### config.mk
export PLATFORM = ihp-sg13g2
export DESIGN_NAME = mem_port_arbiter
export DESIGN_NICKNAME = d
export VERILOG_FILES = /design/src/rtl/mem_arb_pkg.sv /design/src/rtl/mem_arb_rr_pick.sv /design/src/rtl/mem_port_arbiter.sv
export SDC_FILE = /design/constraint.sdc
export NUM_CORES = 1
export LEC_CHECK = 0
export ABC_CLOCK_PERIOD_IN_PS = 1400
export BUFFER_PORTS_ARGS = -buffer_cell sg13g2_buf_4
export CORE_MARGIN = 20
export CORE_UTILIZATION = 40
export DETAILED_ROUTE_END_ITERATION = 6
export MAX_ROUTING_LAYER = Metal4
export PLACE_DENSITY = 0.76
export SETUP_SLACK_MARGIN = 0.2
export SYNTH_ARGS = -nofsm -noshare
export SYNTH_HDL_FRONTEND = slang
export SYNTH_HIERARCHICAL = 1
export SYNTH_SLANG_ARGS = --single-unit
### constraint.sdc
create_clock -name clk -period 1.4 [get_ports clk]
set_clock_uncertainty 0.1 [all_clocks]
set_input_delay 0.14 -clock clk [delete_from_list [all_inputs] [get_ports clk]]
set_output_delay 0.14 -clock clk [all_outputs]
set_load 0.02 [all_outputs]
### src/rtl/mem_arb_pkg.sv
// Shared types and constants for the two-port memory arbiter.
package mem_arb_pkg;

  typedef enum logic [1:0] {
    IDLE   = 2'd0,
    ACCESS = 2'd1,
    DONE   = 2'd2
  } state_e;

  localparam bit P_CPU = 1'b0;
  localparam bit P_DMA = 1'b1;

  // Wait-counter width; never below one bit so MEM_LAT = 1 still gets a flop.
  function automatic int unsigned clog2(input int unsigned n);
    int unsigned w;
    w = 1;
    while ((32'd1 << w) < n) w = w + 1;
    return w;
  endfunction

endpackage

### src/rtl/mem_arb_rr_pick.sv
// Combinational 2-way picker: round-robin by default, fixed CPU priority
// when MEM_ARB_CPU_PRIO_EN is defined.
module mem_arb_rr_pick
  import mem_arb_pkg::*;
(
  input  logic [1:0] req,
  input  logic       last,
  output logic [1:0] gnt_c
);

`ifdef MEM_ARB_CPU_PRIO_EN
  logic unused_last;
  assign unused_last = last;

  always_comb begin
    gnt_c = 2'b00;
    if (req[P_CPU])      gnt_c[P_CPU] = 1'b1;
    else if (req[P_DMA]) gnt_c[P_DMA] = 1'b1;
  end
`else
  // On a tie the port that did not win last time is served.
  always_comb begin
    gnt_c = 2'b00;
    if (req[P_CPU] && req[P_DMA]) gnt_c[~last] = 1'b1;
    else                          gnt_c = req;
  end
`endif

endmodule

### src/rtl/mem_port_arbiter.sv
// Shares the single memory port between the CPU (port 0) and DMA (port 1).
// Define MEM_ARB_CPU_PRIO_EN for fixed CPU priority instead of round-robin.
module mem_port_arbiter
  import mem_arb_pkg::*;
#(
  parameter int unsigned MEM_LAT = 2,
  parameter int unsigned AW      = 32,
  parameter int unsigned DW      = 32
) (
  input  logic          clk,
  input  logic          rst,
  input  logic          req0,
  input  logic          we0,
  input  logic [AW-1:0] adr0,
  input  logic [DW-1:0] wdata0,
  output logic          ack0,
  input  logic          req1,
  input  logic          we1,
  input  logic [AW-1:0] adr1,
  input  logic [DW-1:0] wdata1,
  output logic          ack1,
  output logic [DW-1:0] rdata,
  output logic [1:0]    gnt,
  output logic          busy,
  output logic [AW-1:0] mem_adr,
  output logic [DW-1:0] mem_wdata,
  output logic          MemRead,
  output logic          MemWrite,
  input  logic [DW-1:0] mem_rdata
);

  localparam int unsigned   CW       = clog2(MEM_LAT);
  localparam logic [CW-1:0] CNT_LOAD = CW'(MEM_LAT - 1);

  state_e        state_q, state_d;
  logic [1:0]    gnt_q, gnt_d;
  logic          last_q, last_d;
  logic [CW-1:0] cnt_q, cnt_d;
  logic          we_q, we_d;
  logic [AW-1:0] adr_q, adr_d;
  logic [DW-1:0] wdata_q, wdata_d;
  logic [DW-1:0] rdata_q, rdata_d;
  logic          rd_q, rd_d;
  logic          wr_q, wr_d;
  logic          ack0_q, ack0_d;
  logic          ack1_q, ack1_d;
  logic          busy_q, busy_d;
  logic [1:0]    pick_c;

  mem_arb_rr_pick u_pick (
    .req   ({req1, req0}),
    .last  (last_q),
    .gnt_c (pick_c)
  );

  // Next-state and registered-output logic.
  always_comb begin
    state_d = state_q;
    gnt_d   = gnt_q;
    last_d  = last_q;
    cnt_d   = cnt_q;
    we_d    = we_q;
    adr_d   = adr_q;
    wdata_d = wdata_q;
    rdata_d = rdata_q;
    rd_d    = rd_q;
    wr_d    = wr_q;
    ack0_d  = 1'b0;
    ack1_d  = 1'b0;

    unique case (state_q)
      IDLE: begin
        if (|pick_c) begin
          state_d = ACCESS;
          gnt_d   = pick_c;
          cnt_d   = CNT_LOAD;
          if (pick_c[P_DMA]) begin
            we_d    = we1;
            adr_d   = adr1;
            wdata_d = wdata1;
          end else begin
            we_d    = we0;
            adr_d   = adr0;
            wdata_d = wdata0;
          end
          rd_d = ~we_d;
          wr_d = we_d;
        end
      end
      ACCESS: begin
        if (cnt_q == '0) begin
          state_d = DONE;
          rd_d    = 1'b0;
          wr_d    = 1'b0;
          ack0_d  = gnt_q[P_CPU];
          ack1_d  = gnt_q[P_DMA];
          if (!we_q) rdata_d = mem_rdata;
        end else begin
          cnt_d = cnt_q - CW'(1);
        end
      end
      DONE: begin
        state_d = IDLE;
        gnt_d   = 2'b00;
        last_d  = gnt_q[P_DMA];
      end
      default: begin
        state_d = IDLE;
        gnt_d   = 2'b00;
        rd_d    = 1'b0;
        wr_d    = 1'b0;
      end
    endcase

    busy_d = (state_d != IDLE);
  end

  always_ff @(posedge clk) begin
    if (rst) begin
      state_q <= IDLE;
      gnt_q   <= 2'b00;
      last_q  <= 1'b1;
      cnt_q   <= '0;
      we_q    <= 1'b0;
      adr_q   <= '0;
      wdata_q <= '0;
      rdata_q <= '0;
      rd_q    <= 1'b0;
      wr_q    <= 1'b0;
      ack0_q  <= 1'b0;
      ack1_q  <= 1'b0;
      busy_q  <= 1'b0;
    end else begin
      state_q <= state_d;
      gnt_q   <= gnt_d;
      last_q  <= last_d;
      cnt_q   <= cnt_d;
      we_q    <= we_d;
      adr_q   <= adr_d;
      wdata_q <= wdata_d;
      rdata_q <= rdata_d;
      rd_q    <= rd_d;
      wr_q    <= wr_d;
      ack0_q  <= ack0_d;
      ack1_q  <= ack1_d;
      busy_q  <= busy_d;
    end
  end

  assign ack0      = ack0_q;
  assign ack1      = ack1_q;
  assign rdata     = rdata_q;
  assign gnt       = gnt_q;
  assign busy      = busy_q;
  assign mem_adr   = adr_q;
  assign mem_wdata = wdata_q;
  assign MemRead   = rd_q;
  assign MemWrite  = wr_q;

endmodule
==> run_summary.xml, run 1 <==
<?xml version="1.0" encoding="UTF-8"?>
<metrics>
  <group name="yosys">
    <metric name="synthDominantCellAreaShare" unit="%">52.4</metric>
    <metric name="synth-seq-cells" unit="">108</metric>
    <metric name="synthTopCellsByArea" unit="">sg13g2_dfrbpq_1, sg13g2_mux2_1, sg13g2_nor2_1, sg13g2_nor3_1, sg13g2_a21oi_2</metric>
    <metric name="synth_seq_area_share" unit="%">52.4</metric>
    <metric name="yosysUniqueCellTypes" unit="">28</metric>
    <metric name="average_size_of_a_mapped_cell" unit="sq um">18.4</metric>
    <metric name="yosysWarningCount" unit="">4</metric>
    <metric name="synthCells" unit="">548</metric>
    <metric name="synthDominantAreaCellType" unit="">sg13g2_dfrbpq_1</metric>
    <metric name="mappedNetlistArea" unit="sq um">10100</metric>
  </group>
  <group name="cells_and_area">
    <metric name="num_antenna_cells" unit="">0</metric>
    <metric name="final_layout_size_suffix_gt1_share" unit="%">48.2</metric>
    <metric name="area_growth" unit="%">68.7</metric>
    <metric name="finalNetCount" unit="">1181</metric>
    <metric name="utilization" unit="%">69.3</metric>
  </group>
  <group name="clocking">
    <metric name="cts.root.buffer_cell" unit="">sg13g2_buf_8</metric>
    <metric name="clkSlewWorstSetupHoldPaths" unit="ns">0.03</metric>
    <metric name="clock_tree_from_tritoncts" unit="">built</metric>
    <metric name="insertion_delay" unit="ns">0.30</metric>
    <metric name="tritoncts_num_sinks" unit="">108</metric>
    <metric name="cts.htree.levels" unit="">4</metric>
    <metric name="cts-buffers-inserted" unit="">17</metric>
    <metric name="cts.path.max_buffers" unit="">2</metric>
  </group>
  <group name="floorplanning">
    <metric name="die_width" unit="um">199</metric>
    <metric name="fp.dieArea" unit="sq um">39500</metric>
    <metric name="boundaryPins" unit="">269</metric>
    <metric name="floorplan.die.height" unit="um">199</metric>
    <metric name="design.core.area" unit="sq um">24500</metric>
    <metric name="floorplan.tapcells" unit="">0</metric>
    <metric name="rows" unit="">41</metric>
    <metric name="initial_utilization" unit="%">41.1</metric>
  </group>
  <group name="sta">
    <metric name="final_critical_delay_including_setup_and_external_delays" unit="ns">1.19</metric>
    <metric name="layout_worst_path_cycle_share" unit="%">85.3</metric>
    <metric name="sum_neg_setup_slack" unit="ns">0</metric>
    <metric name="number_of_max_fanout_violations_in_the_final_report" unit="">1</metric>
    <metric name="finalSetupViolations" unit="">0</metric>
    <metric name="report.final.hold_viol_count" unit="">0</metric>
    <metric name="max_clock_freq" unit="GHz">0.837</metric>
    <metric name="tightest_slew" unit="ns">0.246</metric>
    <metric name="slew_headroom" unit="%">90.2</metric>
    <metric name="setup_slack" unit="ns">0.205</metric>
    <metric name="rsz0062_at_grt" unit="">yes</metric>
    <metric name="slew_violations" unit="">0</metric>
  </group>
  <group name="drt">
    <metric name="vias" unit="">4977</metric>
    <metric name="routed_wl" unit="um">26900</metric>
    <metric name="final_routed_drc_violation_total" unit="">0</metric>
    <metric name="routed_via_density" unit="">4.89</metric>
    <metric name="dr.pass1.iters" unit="">4</metric>
    <metric name="routedWlPerCell" unit="um">26.5</metric>
    <metric name="number_of_nets_with_antenna_violations_after_routing" unit="">0</metric>
    <metric name="first_iter_violations" unit="">206</metric>
  </group>
  <group name="outcome">
    <metric name="status" unit="">finished, violations left</metric>
    <metric name="violations" unit="">max-fanout violations</metric>
  </group>
  <group name="power">
    <metric name="cellPowerDensity" unit="nW/um^2">547</metric>
    <metric name="total_leakage_power" unit="uW">0.633</metric>
    <metric name="worst_ir_drop_vdd" unit="mV">8.92</metric>
  </group>
  <group name="critical_path">
    <metric name="cp-end-kind" unit="">flop</metric>
    <metric name="path_class" unit="">reg -&gt; reg</metric>
    <metric name="wp_data_arrival" unit="ns">1.27</metric>
    <metric name="critical_path.max_fanout" unit="">7</metric>
    <metric name="worst_setup_start_kind" unit="">flop</metric>
    <metric name="worst_ep_required_time" unit="ns">1.47</metric>
  </group>
  <group name="placed_design">
    <metric name="port_buffers" unit="">268</metric>
    <metric name="gpl.final_weighted_congestion" unit="">0.766</metric>
    <metric name="dp_worst_setup_slack" unit="ns">0.0868</metric>
    <metric name="hpwlAfterDp" unit="um">21800</metric>
  </group>
  <group name="global_route">
    <metric name="grt.overflow.total" unit="">0</metric>
    <metric name="antenna_violations_before_repair" unit="">0</metric>
    <metric name="largest_net_degree_at_the_start_of_global_routing" unit="">17</metric>
    <metric name="grt.metal4_usage" unit="%">0</metric>
    <metric name="first_global_vias" unit="">5520</metric>
    <metric name="grt_pass1_wl" unit="um">39200</metric>
    <metric name="grt_util_metal3" unit="%">14.5</metric>
    <metric name="use_metal2" unit="%">22.2</metric>
    <metric name="gr-max-usage-layer" unit="">Metal2</metric>
    <metric name="track_usage" unit="%">12.4</metric>
  </group>
  <group name="worst_hold_path">
    <metric name="hold_class" unit="">in -&gt; reg</metric>
  </group>
  <group name="flow_run">
    <metric name="max_cap_viol_count" unit="">0</metric>
  </group>
</metrics>
-- cells in the mapped netlist, drive strengths merged --
cell type,n
a21oi,38
a22oi,1
and2,3
buf,44
dfrbpq,108
inv,4
mux2,66
nand2,67
nand2b,2
nand3,2
nand3b,1
nor2,134
nor2b,2
nor3,69
o21ai,2
or2,3
or3,1
tiehi,1
-- flip-flops by register name, indices dropped and copies added (netlist names) --
signal / count
MemRead: 1
state_q: 2
ack1: 1
MemWrite: 1
we_q: 1
gnt: 2
mem_adr: 32
busy: 1
ack0: 1
mem_wdata: 32
cnt_q: 1
rdata: 32
last_q: 1
-- per-layer routing --
layer   routed length (um)  part of all wire [%]
Metal5                   0                     0
Metal4                 130                  0.48
Metal3               11800                    44
Metal2               15000                    56
-- final timing paths --
check / to / cells past startpoint / start / slack (ns)
max: MemRead / 8 / last_q / 0.21
min: mem_wdata[12] / 4 / wdata0[12] / 0.03
max reg2reg: MemRead / 8 / last_q / 0.21
min reg2reg: ack0 / 1 / gnt[0] / 0.20
-- per-stage QoR --
stage	hold WS, ns	total power [uW]	instances	area (sq um)
after global placement	0.182	6360	955	14900
after detailed placement	0.192	6390	955	14900
after CTS	0.00583	9220	1015	16600
after global routing	0.0162	9610	1017	17000
after floorplan	0.139	5580	655	10900
final	0.0254	9300	1017	17000
-- cells in the final DEF, fill, tap and decap left out --
cell / netlist / layout
sg13g2_nand3b_1: 1 / 1
sg13g2_or2_2: 1 / 1
sg13g2_nor2_2: 1 / 52
sg13g2_dfrbpq_2: 0 / 2
sg13g2_or2_1: 2 / 2
sg13g2_nor3_1: 57 / 34
sg13g2_dlygate4sd3_1: 0 / 34
sg13g2_mux2_1: 66 / 66
sg13g2_nand2b_1: 1 / 1
sg13g2_a21oi_2: 30 / 32
sg13g2_buf_1: 16 / 34
sg13g2_nor2b_1: 2 / 1
sg13g2_nand2_2: 30 / 30
sg13g2_buf_16: 1 / 21
sg13g2_inv_1: 4 / 8
sg13g2_nor2b_2: 0 / 1
sg13g2_buf_8: 12 / 19
sg13g2_tiehi: 1 / 108
sg13g2_nand3_1: 2 / 2
sg13g2_dfrbpq_1: 108 / 106
sg13g2_a21oi_1: 8 / 6
sg13g2_and2_1: 3 / 2
sg13g2_nor2_1: 133 / 82
sg13g2_nor3_2: 12 / 35
sg13g2_o21ai_1: 2 / 2
sg13g2_buf_4: 5 / 276
sg13g2_a22oi_1: 1 / 1
sg13g2_buf_2: 10 / 18
sg13g2_nand2b_2: 1 / 1
sg13g2_nand2_1: 37 / 37
sg13g2_or3_2: 1 / 1
sg13g2_and2_2: 0 / 1
-- cell families (layout without fill, tap and decap cells) --
group | after synthesis | in the layout | share of synthesized area [%]
buffers and inverters | 48 | 410 | 6.24
flip-flops | 108 | 108 | 52.4
AND/OR/NAND/NOR | 284 | 284 | 24.1
other | 1 | 108 | 0.0719
multiplexers | 66 | 66 | 11.9
AO/OA/AOI/OAI | 41 | 41 | 5.32
-- what timing repair did --
action / 4_1_cts / 5_1_grt
setup buffers: 5 / 2
hold buffers: 34 / 0
cloned: 0 / 0
resized for setup: 55 / 82
endpoints found under the setup margin: 79 / 97
pin swaps: 28 / 29
hold endpoints to repair: 33 / 0
-- power breakdown --
part	internal [uW]	total, uW	switching [uW]
combinational	1120	2010	890
sequential	4570	4690	125
clock	1720	2600	885
-- critical path, stage by stage, from the launching register on --
cell and delay (ns):
sg13g2_dfrbpq_2 0.19, sg13g2_nand2b_1 0.07, sg13g2_and2_2 0.10, sg13g2_nor2_2 0.05
sg13g2_or3_2 0.21, sg13g2_buf_8 0.10, sg13g2_buf_2 0.08, sg13g2_or2_1 0.11
sg13g2_a21oi_2 0.06
-- final cells by class --
| cell class | instances | area [sq um] |
|---|---|---|
| clock inverter | 4 | 21.8 |
| sequential | 108 | 5290 |
| inverter | 4 | 21.8 |
| timing repair buffer | 385 | 5620 |
| multi-input combinational | 391 | 4530 |
| fill | 1162 | 7520 |
| clock buffer | 17 | 749 |
| tie | 108 | 784 |
No activity file was read; power rests on OpenSTA's default activity.
==> run 2, diff against run 1 <==
--- a/config.mk
+++ b/config.mk
@@ -7,8 +7,10 @@
 export LEC_CHECK = 0
 export ABC_CLOCK_PERIOD_IN_PS = 1400
 export BUFFER_PORTS_ARGS = -buffer_cell sg13g2_buf_4
+export CORE_ASPECT_RATIO = 1.1
 export CORE_MARGIN = 20
 export CORE_UTILIZATION = 40
+export CTS_BUF_LIST = sg13g2_buf_4
 export DETAILED_ROUTE_END_ITERATION = 6
 export MAX_ROUTING_LAYER = Metal4
 export PLACE_DENSITY = 0.76
==> run_summary.xml, run 2 (same netlist as run 1, synthesis figures left out) <==
<?xml version="1.0" encoding="UTF-8"?>
<metrics>
  <group name="outcome">
    <metric name="status" unit="">finished, violations left</metric>
    <metric name="violations" unit="">max-fanout violations</metric>
  </group>
  <group name="cells_and_area">
    <metric name="final_common_cell" unit="">sg13g2_buf_4</metric>
    <metric name="area_growth" unit="%">65.9</metric>
    <metric name="utilization" unit="%">68.1</metric>
    <metric name="layout.cell_area.non_filler" unit="sq um">16700</metric>
    <metric name="most-common-layout-cells" unit="">sg13g2_buf_4, sg13g2_tiehi, sg13g2_dfrbpq_1, sg13g2_nor2_1, sg13g2_mux2_1</metric>
    <metric name="final_layout_size_suffix_gt1_share" unit="%">48.2</metric>
    <metric name="finalNetCount" unit="">1196</metric>
    <metric name="num_antenna_cells" unit="">0</metric>
  </group>
  <group name="global_route">
    <metric name="largest_net_degree_at_the_start_of_global_routing" unit="">17</metric>
    <metric name="track_usage" unit="%">12.5</metric>
    <metric name="grt.overflow.total" unit="">0</metric>
    <metric name="grt_pass1_wl" unit="um">39900</metric>
    <metric name="first_global_vias" unit="">5615</metric>
    <metric name="antenna_violations_before_repair" unit="">0</metric>
  </group>
  <group name="floorplanning">
    <metric name="design.core.area" unit="sq um">24600</metric>
    <metric name="die_width" unit="um">191</metric>
    <metric name="initial_utilization" unit="%">41.1</metric>
    <metric name="floorplan.tapcells" unit="">0</metric>
    <metric name="floorplan.die.height" unit="um">207</metric>
    <metric name="boundaryPins" unit="">269</metric>
    <metric name="fp.dieArea" unit="sq um">39500</metric>
    <metric name="rows" unit="">43</metric>
  </group>
  <group name="power">
    <metric name="internal_power" unit="uW">6130</metric>
    <metric name="cellPowerDensity" unit="nW/um^2">467</metric>
    <metric name="clock_power_share" unit="%">14.4</metric>
    <metric name="worst_ir_drop_vdd" unit="mV">9.20</metric>
    <metric name="total_leakage_power" unit="uW">0.637</metric>
    <metric name="pwr-share-comb" unit="%">25.9</metric>
    <metric name="switching_share" unit="%">21.6</metric>
    <metric name="total_power" unit="uW">7820</metric>
    <metric name="flop_pwr_share" unit="%">59.7</metric>
    <metric name="power.switching" unit="uW">1690</metric>
  </group>
  <group name="clocking">
    <metric name="cts.root.buffer_cell" unit="">sg13g2_buf_4</metric>
    <metric name="clock_tree_from_tritoncts" unit="">built</metric>
    <metric name="cts.htree.levels" unit="">4</metric>
    <metric name="cts.path.max_buffers" unit="">2</metric>
    <metric name="cts-buffers-inserted" unit="">17</metric>
    <metric name="insertion_delay" unit="ns">0.30</metric>
    <metric name="tritoncts_num_sinks" unit="">108</metric>
    <metric name="clkSlewWorstSetupHoldPaths" unit="ns">0.06</metric>
  </group>
  <group name="placed_design">
    <metric name="port_buffers" unit="">268</metric>
    <metric name="detailed_place.area" unit="sq um">14800</metric>
    <metric name="gpl.final_weighted_congestion" unit="">0.761</metric>
    <metric name="hpwlAfterDp" unit="um">21700</metric>
  </group>
  <group name="critical_path">
    <metric name="path_common_cell" unit="">sg13g2_buf_1</metric>
    <metric name="critical_path.max_fanout" unit="">3</metric>
    <metric name="worst_ep_required_time" unit="ns">1.48</metric>
    <metric name="slowest_delay" unit="ns">0.21</metric>
    <metric name="wp_data_arrival" unit="ns">1.33</metric>
    <metric name="path_class" unit="">reg -&gt; reg</metric>
    <metric name="crit_path_cell_trace" unit="">nand2b_1 -&gt; and2_1 -&gt; buf_1 -&gt; buf_1 -&gt; buf_1 -&gt; buf_1 -&gt; buf_1 -&gt; buf_1 -&gt; buf_2 -&gt; nand2_2 -&gt; buf_1 -&gt; a21oi_2</metric>
    <metric name="worst_setup_start_kind" unit="">flop</metric>
    <metric name="cp-end-kind" unit="">flop</metric>
    <metric name="critPathSlowestCell" unit="">sg13g2_dfrbpq_2</metric>
  </group>
  <group name="sta">
    <metric name="rsz0062_at_grt" unit="">yes</metric>
    <metric name="slew_headroom" unit="%">90.4</metric>
    <metric name="tightest_slew" unit="ns">0.240</metric>
    <metric name="layout_worst_path_cycle_share" unit="%">89.4</metric>
    <metric name="slew_violations" unit="">0</metric>
    <metric name="report.final.hold_viol_count" unit="">0</metric>
    <metric name="final_critical_delay_including_setup_and_external_delays" unit="ns">1.25</metric>
    <metric name="finalSetupViolations" unit="">0</metric>
    <metric name="sum_neg_setup_slack" unit="ns">0</metric>
    <metric name="number_of_max_fanout_violations_in_the_final_report" unit="">1</metric>
    <metric name="max_clock_freq" unit="GHz">0.799</metric>
  </group>
  <group name="drt">
    <metric name="routedWlPerCell" unit="um">26.7</metric>
    <metric name="vias" unit="">5078</metric>
    <metric name="routed_via_density" unit="">4.92</metric>
    <metric name="first_iter_violations" unit="">201</metric>
    <metric name="routed_wl" unit="um">27500</metric>
    <metric name="dr.pass1.iters" unit="">4</metric>
    <metric name="final_routed_drc_violation_total" unit="">0</metric>
    <metric name="number_of_nets_with_antenna_violations_after_routing" unit="">0</metric>
  </group>
  <group name="worst_hold_path">
    <metric name="hold_class" unit="">in -&gt; reg</metric>
  </group>
  <group name="flow_run">
    <metric name="max_cap_viol_count" unit="">0</metric>
  </group>
</metrics>
run 2: cell types whose count changed in the layout (fill, tap and decap cells not counted), moves of 5 or more:
cell,before,now
sg13g2_nor3_2,35,41
sg13g2_buf_8,19,11
sg13g2_dlygate4sd3_1,34,39
sg13g2_buf_1,34,43
sg13g2_nor3_1,34,28
sg13g2_buf_16,21,7
sg13g2_buf_4,276,300
run 2: area by class of cell:
cell class                 instances  area, sq um
fill                            1202         7840
clock inverter                     4         21.8
tie                              108          784
clock buffer                      17          247
inverter                           4         21.8
timing repair buffer             400         5790
multi-input combinational        391         4580
sequential                       108         5290
run 2: worst paths after layout:
kind | start | depth (start not counted) | slack, ns | to
max reg2reg | last_q | 12 | 0.15 | gnt[0]
min | wdata1[31] | 4 | 0.02 | mem_wdata[31]
max | last_q | 12 | 0.15 | gnt[0]
min reg2reg | gnt[0] | 1 | 0.20 | ack0
run 2: repair_timing:
action                                 CTS  global route
hold buffers                            33             6
setup endpoints to repair               94            97
resized for setup                       48           100
pin swaps                                5            36
endpoints found under the hold margin   33             4
setup buffers                           15             6
run 2: power groups by stage:
stage | logic (uW) | clock network (uW) | registers (uW)
after global routing | 2180 | 1260 | 4690
after CTS | 1820 | 1180 | 4660
after global placement | 1620 | 0 | 4720
final | 2030 | 1120 | 4670
after floorplan | 721 | 0 | 4860
after detailed placement | 1630 | 0 | 4730
run 2: metrics by stage:
step | hold WS [ns] | setup WS [ns] | std cells
after floorplan | 0.139 | 0.262 | 655
after global placement | 0.182 | 0.0963 | 951
after detailed placement | 0.189 | 0.0896 | 951
after CTS | 0.00137 | 0.177 | 1020
after global routing | 0.00186 | 0.0991 | 1032
final | 0.0197 | 0.149 | 1032
run 2: worst max-delay path, delay by kind of cell, from the launching register on:
family / cells / cell delay, ns
buffers and inverters: 8 / 0.54
AOI/OAI and AO/OA: 1 / 0.05
and+or+nand+nor: 3 / 0.22
DFF: 1 / 0.21
run 2: per-layer routing:
layer	global-route usage, %	part of all wire (%)	wire (um)	vias up
Metal2	23.5	57	15700	2280
Metal5	-	0	0	-
Metal3	13.6	42	11400	44
Metal4	0	1.3	363	0
Metal1	-	-	-	2754
==> run 3, diff against run 2 <==
--- a/config.mk
+++ b/config.mk
@@ -9,12 +9,12 @@
 export BUFFER_PORTS_ARGS = -buffer_cell sg13g2_buf_4
 export CORE_ASPECT_RATIO = 1.1
 export CORE_MARGIN = 20
-export CORE_UTILIZATION = 40
+export CORE_UTILIZATION = 50
 export CTS_BUF_LIST = sg13g2_buf_4
 export DETAILED_ROUTE_END_ITERATION = 6
 export MAX_ROUTING_LAYER = Metal4
-export PLACE_DENSITY = 0.76
-export SETUP_SLACK_MARGIN = 0.2
+export PLACE_DENSITY = 0.9
+export SETUP_SLACK_MARGIN = 0.02
 export SYNTH_ARGS = -nofsm -noshare
 export SYNTH_HDL_FRONTEND = slang
 export SYNTH_HIERARCHICAL = 1
==> run_summary.xml, run 3 (same netlist as run 1, synthesis figures left out) <==
<?xml version="1.0" encoding="UTF-8"?>
<metrics>
  <group name="clocking">
    <metric name="cts.htree.levels" unit="">4</metric>
    <metric name="clkSlewWorstSetupHoldPaths" unit="ns">0.05</metric>
    <metric name="tritoncts_num_sinks" unit="">108</metric>
    <metric name="cts-buffers-inserted" unit="">17</metric>
    <metric name="cts.root.buffer_cell" unit="">sg13g2_buf_4</metric>
    <metric name="clock_tree_from_tritoncts" unit="">built</metric>
    <metric name="cts.path.max_buffers" unit="">2</metric>
    <metric name="insertion_delay" unit="ns">0.30</metric>
  </group>
  <group name="power">
    <metric name="cellPowerDensity" unit="nW/um^2">477</metric>
    <metric name="worst_ir_drop_vdd" unit="mV">9.71</metric>
    <metric name="total_leakage_power" unit="uW">0.380</metric>
    <metric name="total_power" unit="uW">7480</metric>
  </group>
  <group name="placed_design">
    <metric name="hpwlAfterDp" unit="um">22200</metric>
    <metric name="gpl.final_weighted_congestion" unit="">0.777</metric>
    <metric name="port_buffers" unit="">268</metric>
  </group>
  <group name="global_route">
    <metric name="track_usage" unit="%">15.0</metric>
    <metric name="first_global_vias" unit="">5493</metric>
    <metric name="grt_pass1_wl" unit="um">40100</metric>
    <metric name="grt.overflow.total" unit="">0</metric>
    <metric name="largest_net_degree_at_the_start_of_global_routing" unit="">17</metric>
    <metric name="antenna_violations_before_repair" unit="">0</metric>
  </group>
  <group name="outcome">
    <metric name="status" unit="">finished, violations left</metric>
    <metric name="violations" unit="">max-fanout violations</metric>
  </group>
  <group name="floorplanning">
    <metric name="fp.dieArea" unit="sq um">33200</metric>
    <metric name="boundaryPins" unit="">269</metric>
    <metric name="floorplan.tapcells" unit="">0</metric>
    <metric name="rows" unit="">38</metric>
    <metric name="floorplan.die.height" unit="um">189</metric>
    <metric name="die_width" unit="um">175</metric>
    <metric name="design.core.area" unit="sq um">19400</metric>
    <metric name="initial_utilization" unit="%">52.1</metric>
  </group>
  <group name="critical_path">
    <metric name="cp-end-kind" unit="">flop</metric>
    <metric name="setup.worst_path.start" unit="">last_q</metric>
    <metric name="r2r-start" unit="">last_q</metric>
    <metric name="worst_setup_start_kind" unit="">flop</metric>
    <metric name="path_class" unit="">reg -&gt; reg</metric>
    <metric name="wp_data_arrival" unit="ns">1.36</metric>
    <metric name="r2r.worst_path.cells" unit="">8</metric>
    <metric name="r2r_setup_slack" unit="ns">0.11</metric>
    <metric name="worst_ep_required_time" unit="ns">1.47</metric>
    <metric name="regToRegEndpoint" unit="">mem_adr[30]</metric>
    <metric name="critical_path.max_fanout" unit="">8</metric>
  </group>
  <group name="cells_and_area">
    <metric name="final_layout_size_suffix_gt1_share" unit="%">38.5</metric>
    <metric name="fillers" unit="">731</metric>
    <metric name="final_common_cell" unit="">sg13g2_buf_4</metric>
    <metric name="num_antenna_cells" unit="">0</metric>
    <metric name="register_area" unit="sq um">5290</metric>
    <metric name="finalNetCount" unit="">1170</metric>
    <metric name="area_growth" unit="%">55.6</metric>
    <metric name="multi_input_comb_area" unit="sq um">4170</metric>
    <metric name="most-common-layout-cells" unit="">sg13g2_buf_4, sg13g2_nor2_1, sg13g2_dfrbpq_1, sg13g2_tiehi, sg13g2_mux2_1</metric>
  </group>
  <group name="sta">
    <metric name="rsz0062_at_grt" unit="">no</metric>
    <metric name="report.final.hold_viol_count" unit="">0</metric>
    <metric name="tightest_slew" unit="ns">0.262</metric>
    <metric name="max_clock_freq" unit="GHz">0.772</metric>
    <metric name="slew_headroom" unit="%">89.5</metric>
    <metric name="final_critical_delay_including_setup_and_external_delays" unit="ns">1.29</metric>
    <metric name="slew_violations" unit="">0</metric>
    <metric name="number_of_max_fanout_violations_in_the_final_report" unit="">1</metric>
    <metric name="sum_neg_setup_slack" unit="ns">0</metric>
    <metric name="finalSetupViolations" unit="">0</metric>
    <metric name="layout_worst_path_cycle_share" unit="%">92.5</metric>
  </group>
  <group name="worst_hold_path">
    <metric name="worst_hold_startpoint" unit="">adr0[3]</metric>
    <metric name="timing.hold.worst_path_depth" unit="">4</metric>
    <metric name="hold-path-endpoint" unit="">mem_adr[3]</metric>
    <metric name="hold_class" unit="">in -&gt; reg</metric>
  </group>
  <group name="drt">
    <metric name="final_routed_drc_violation_total" unit="">0</metric>
    <metric name="dr.pass1.iters" unit="">4</metric>
    <metric name="routedWlPerCell" unit="um">26.5</metric>
    <metric name="routed_wl" unit="um">26700</metric>
    <metric name="number_of_nets_with_antenna_violations_after_routing" unit="">0</metric>
    <metric name="first_iter_violations" unit="">308</metric>
    <metric name="routed_via_density" unit="">5.02</metric>
    <metric name="vias" unit="">5054</metric>
  </group>
  <group name="flow_run">
    <metric name="max_cap_viol_count" unit="">0</metric>
  </group>
</metrics>
==> run 3: cell types whose count changed in the layout (fill, tap and decap cells not counted), sizes merged <==
| cell | delta |
|---|---|
| buf | -26 |
==> run 3: worst max path at each step <==
stage / slack [ns] / depth (start not counted) / endpoint
finish: 0.11 / 8 / mem_adr[30]
global route: 0.02 / 8 / mem_wdata[2]
global placement: 0.13 / 9 / mem_adr[30]
detailed placement: 0.09 / 9 / mem_adr[30]
floorplan: 0.26 / 7 / mem_adr[28]
CTS: 0.1 / 8 / mem_adr[30]
==> run 3: where the power goes <==
part           total [uW]  switching, uW  internal (uW)
clock                1090            633            453
combinational        1730            810            918
sequential           4670            123           4550
total                7480           1570           5920
==> run 3: layout make-up <==
type	count	area share, %
Sequential cell	108	33.7
Timing Repair Buffer	374	32.9
Multi-Input combinational cell	391	26.6
Tie cell	108	4.99
Clock buffer	17	1.57
Clock inverter	4	0.139
Inverter	4	0.139
==> run 3: through the flow <==
step           hold WS [ns]  cell area [sq um]  instances  setup slack [ns]  util (%)
6_report             0.0312              15700       1006             0.105      81.0
5_1_grt            0.000298              15700       1006            0.0224      81.0
4_1_cts             0.00778              15600       1000            0.0979      80.4
3_5_place_dp          0.200              14800        946            0.0878      76.3
3_3_place_gp          0.189              14800        946             0.135      76.3
2_1_floorplan         0.139              10900        655             0.262         -
==> run 3: what timing repair did <==
action                                  CTS  global route
hold buffers                             33             6
resized for setup                         0             3
setup buffers                             0             0
endpoints found under the hold margin    38             3
endpoints found under the setup margin    0             1
==> run 3: metal layers <==
layer,up-vias,wire length [um],GRT usage (%)
Metal2,2263,15500,29.3
Metal1,2700,-,-
Metal4,0,580,0.0541
Metal5,-,0,-
Metal3,91,10600,15.4
==> run 3: critical path: stages (launching register included) <==
cell	delay (ns)
sg13g2_dfrbpq_1	0.20
sg13g2_nand2b_1	0.08
sg13g2_and2_1	0.10
sg13g2_nor2_2	0.05
sg13g2_or3_2	0.21
sg13g2_buf_8	0.10
sg13g2_buf_1	0.15
sg13g2_nor2_1	0.12
sg13g2_nor3_2	0.05
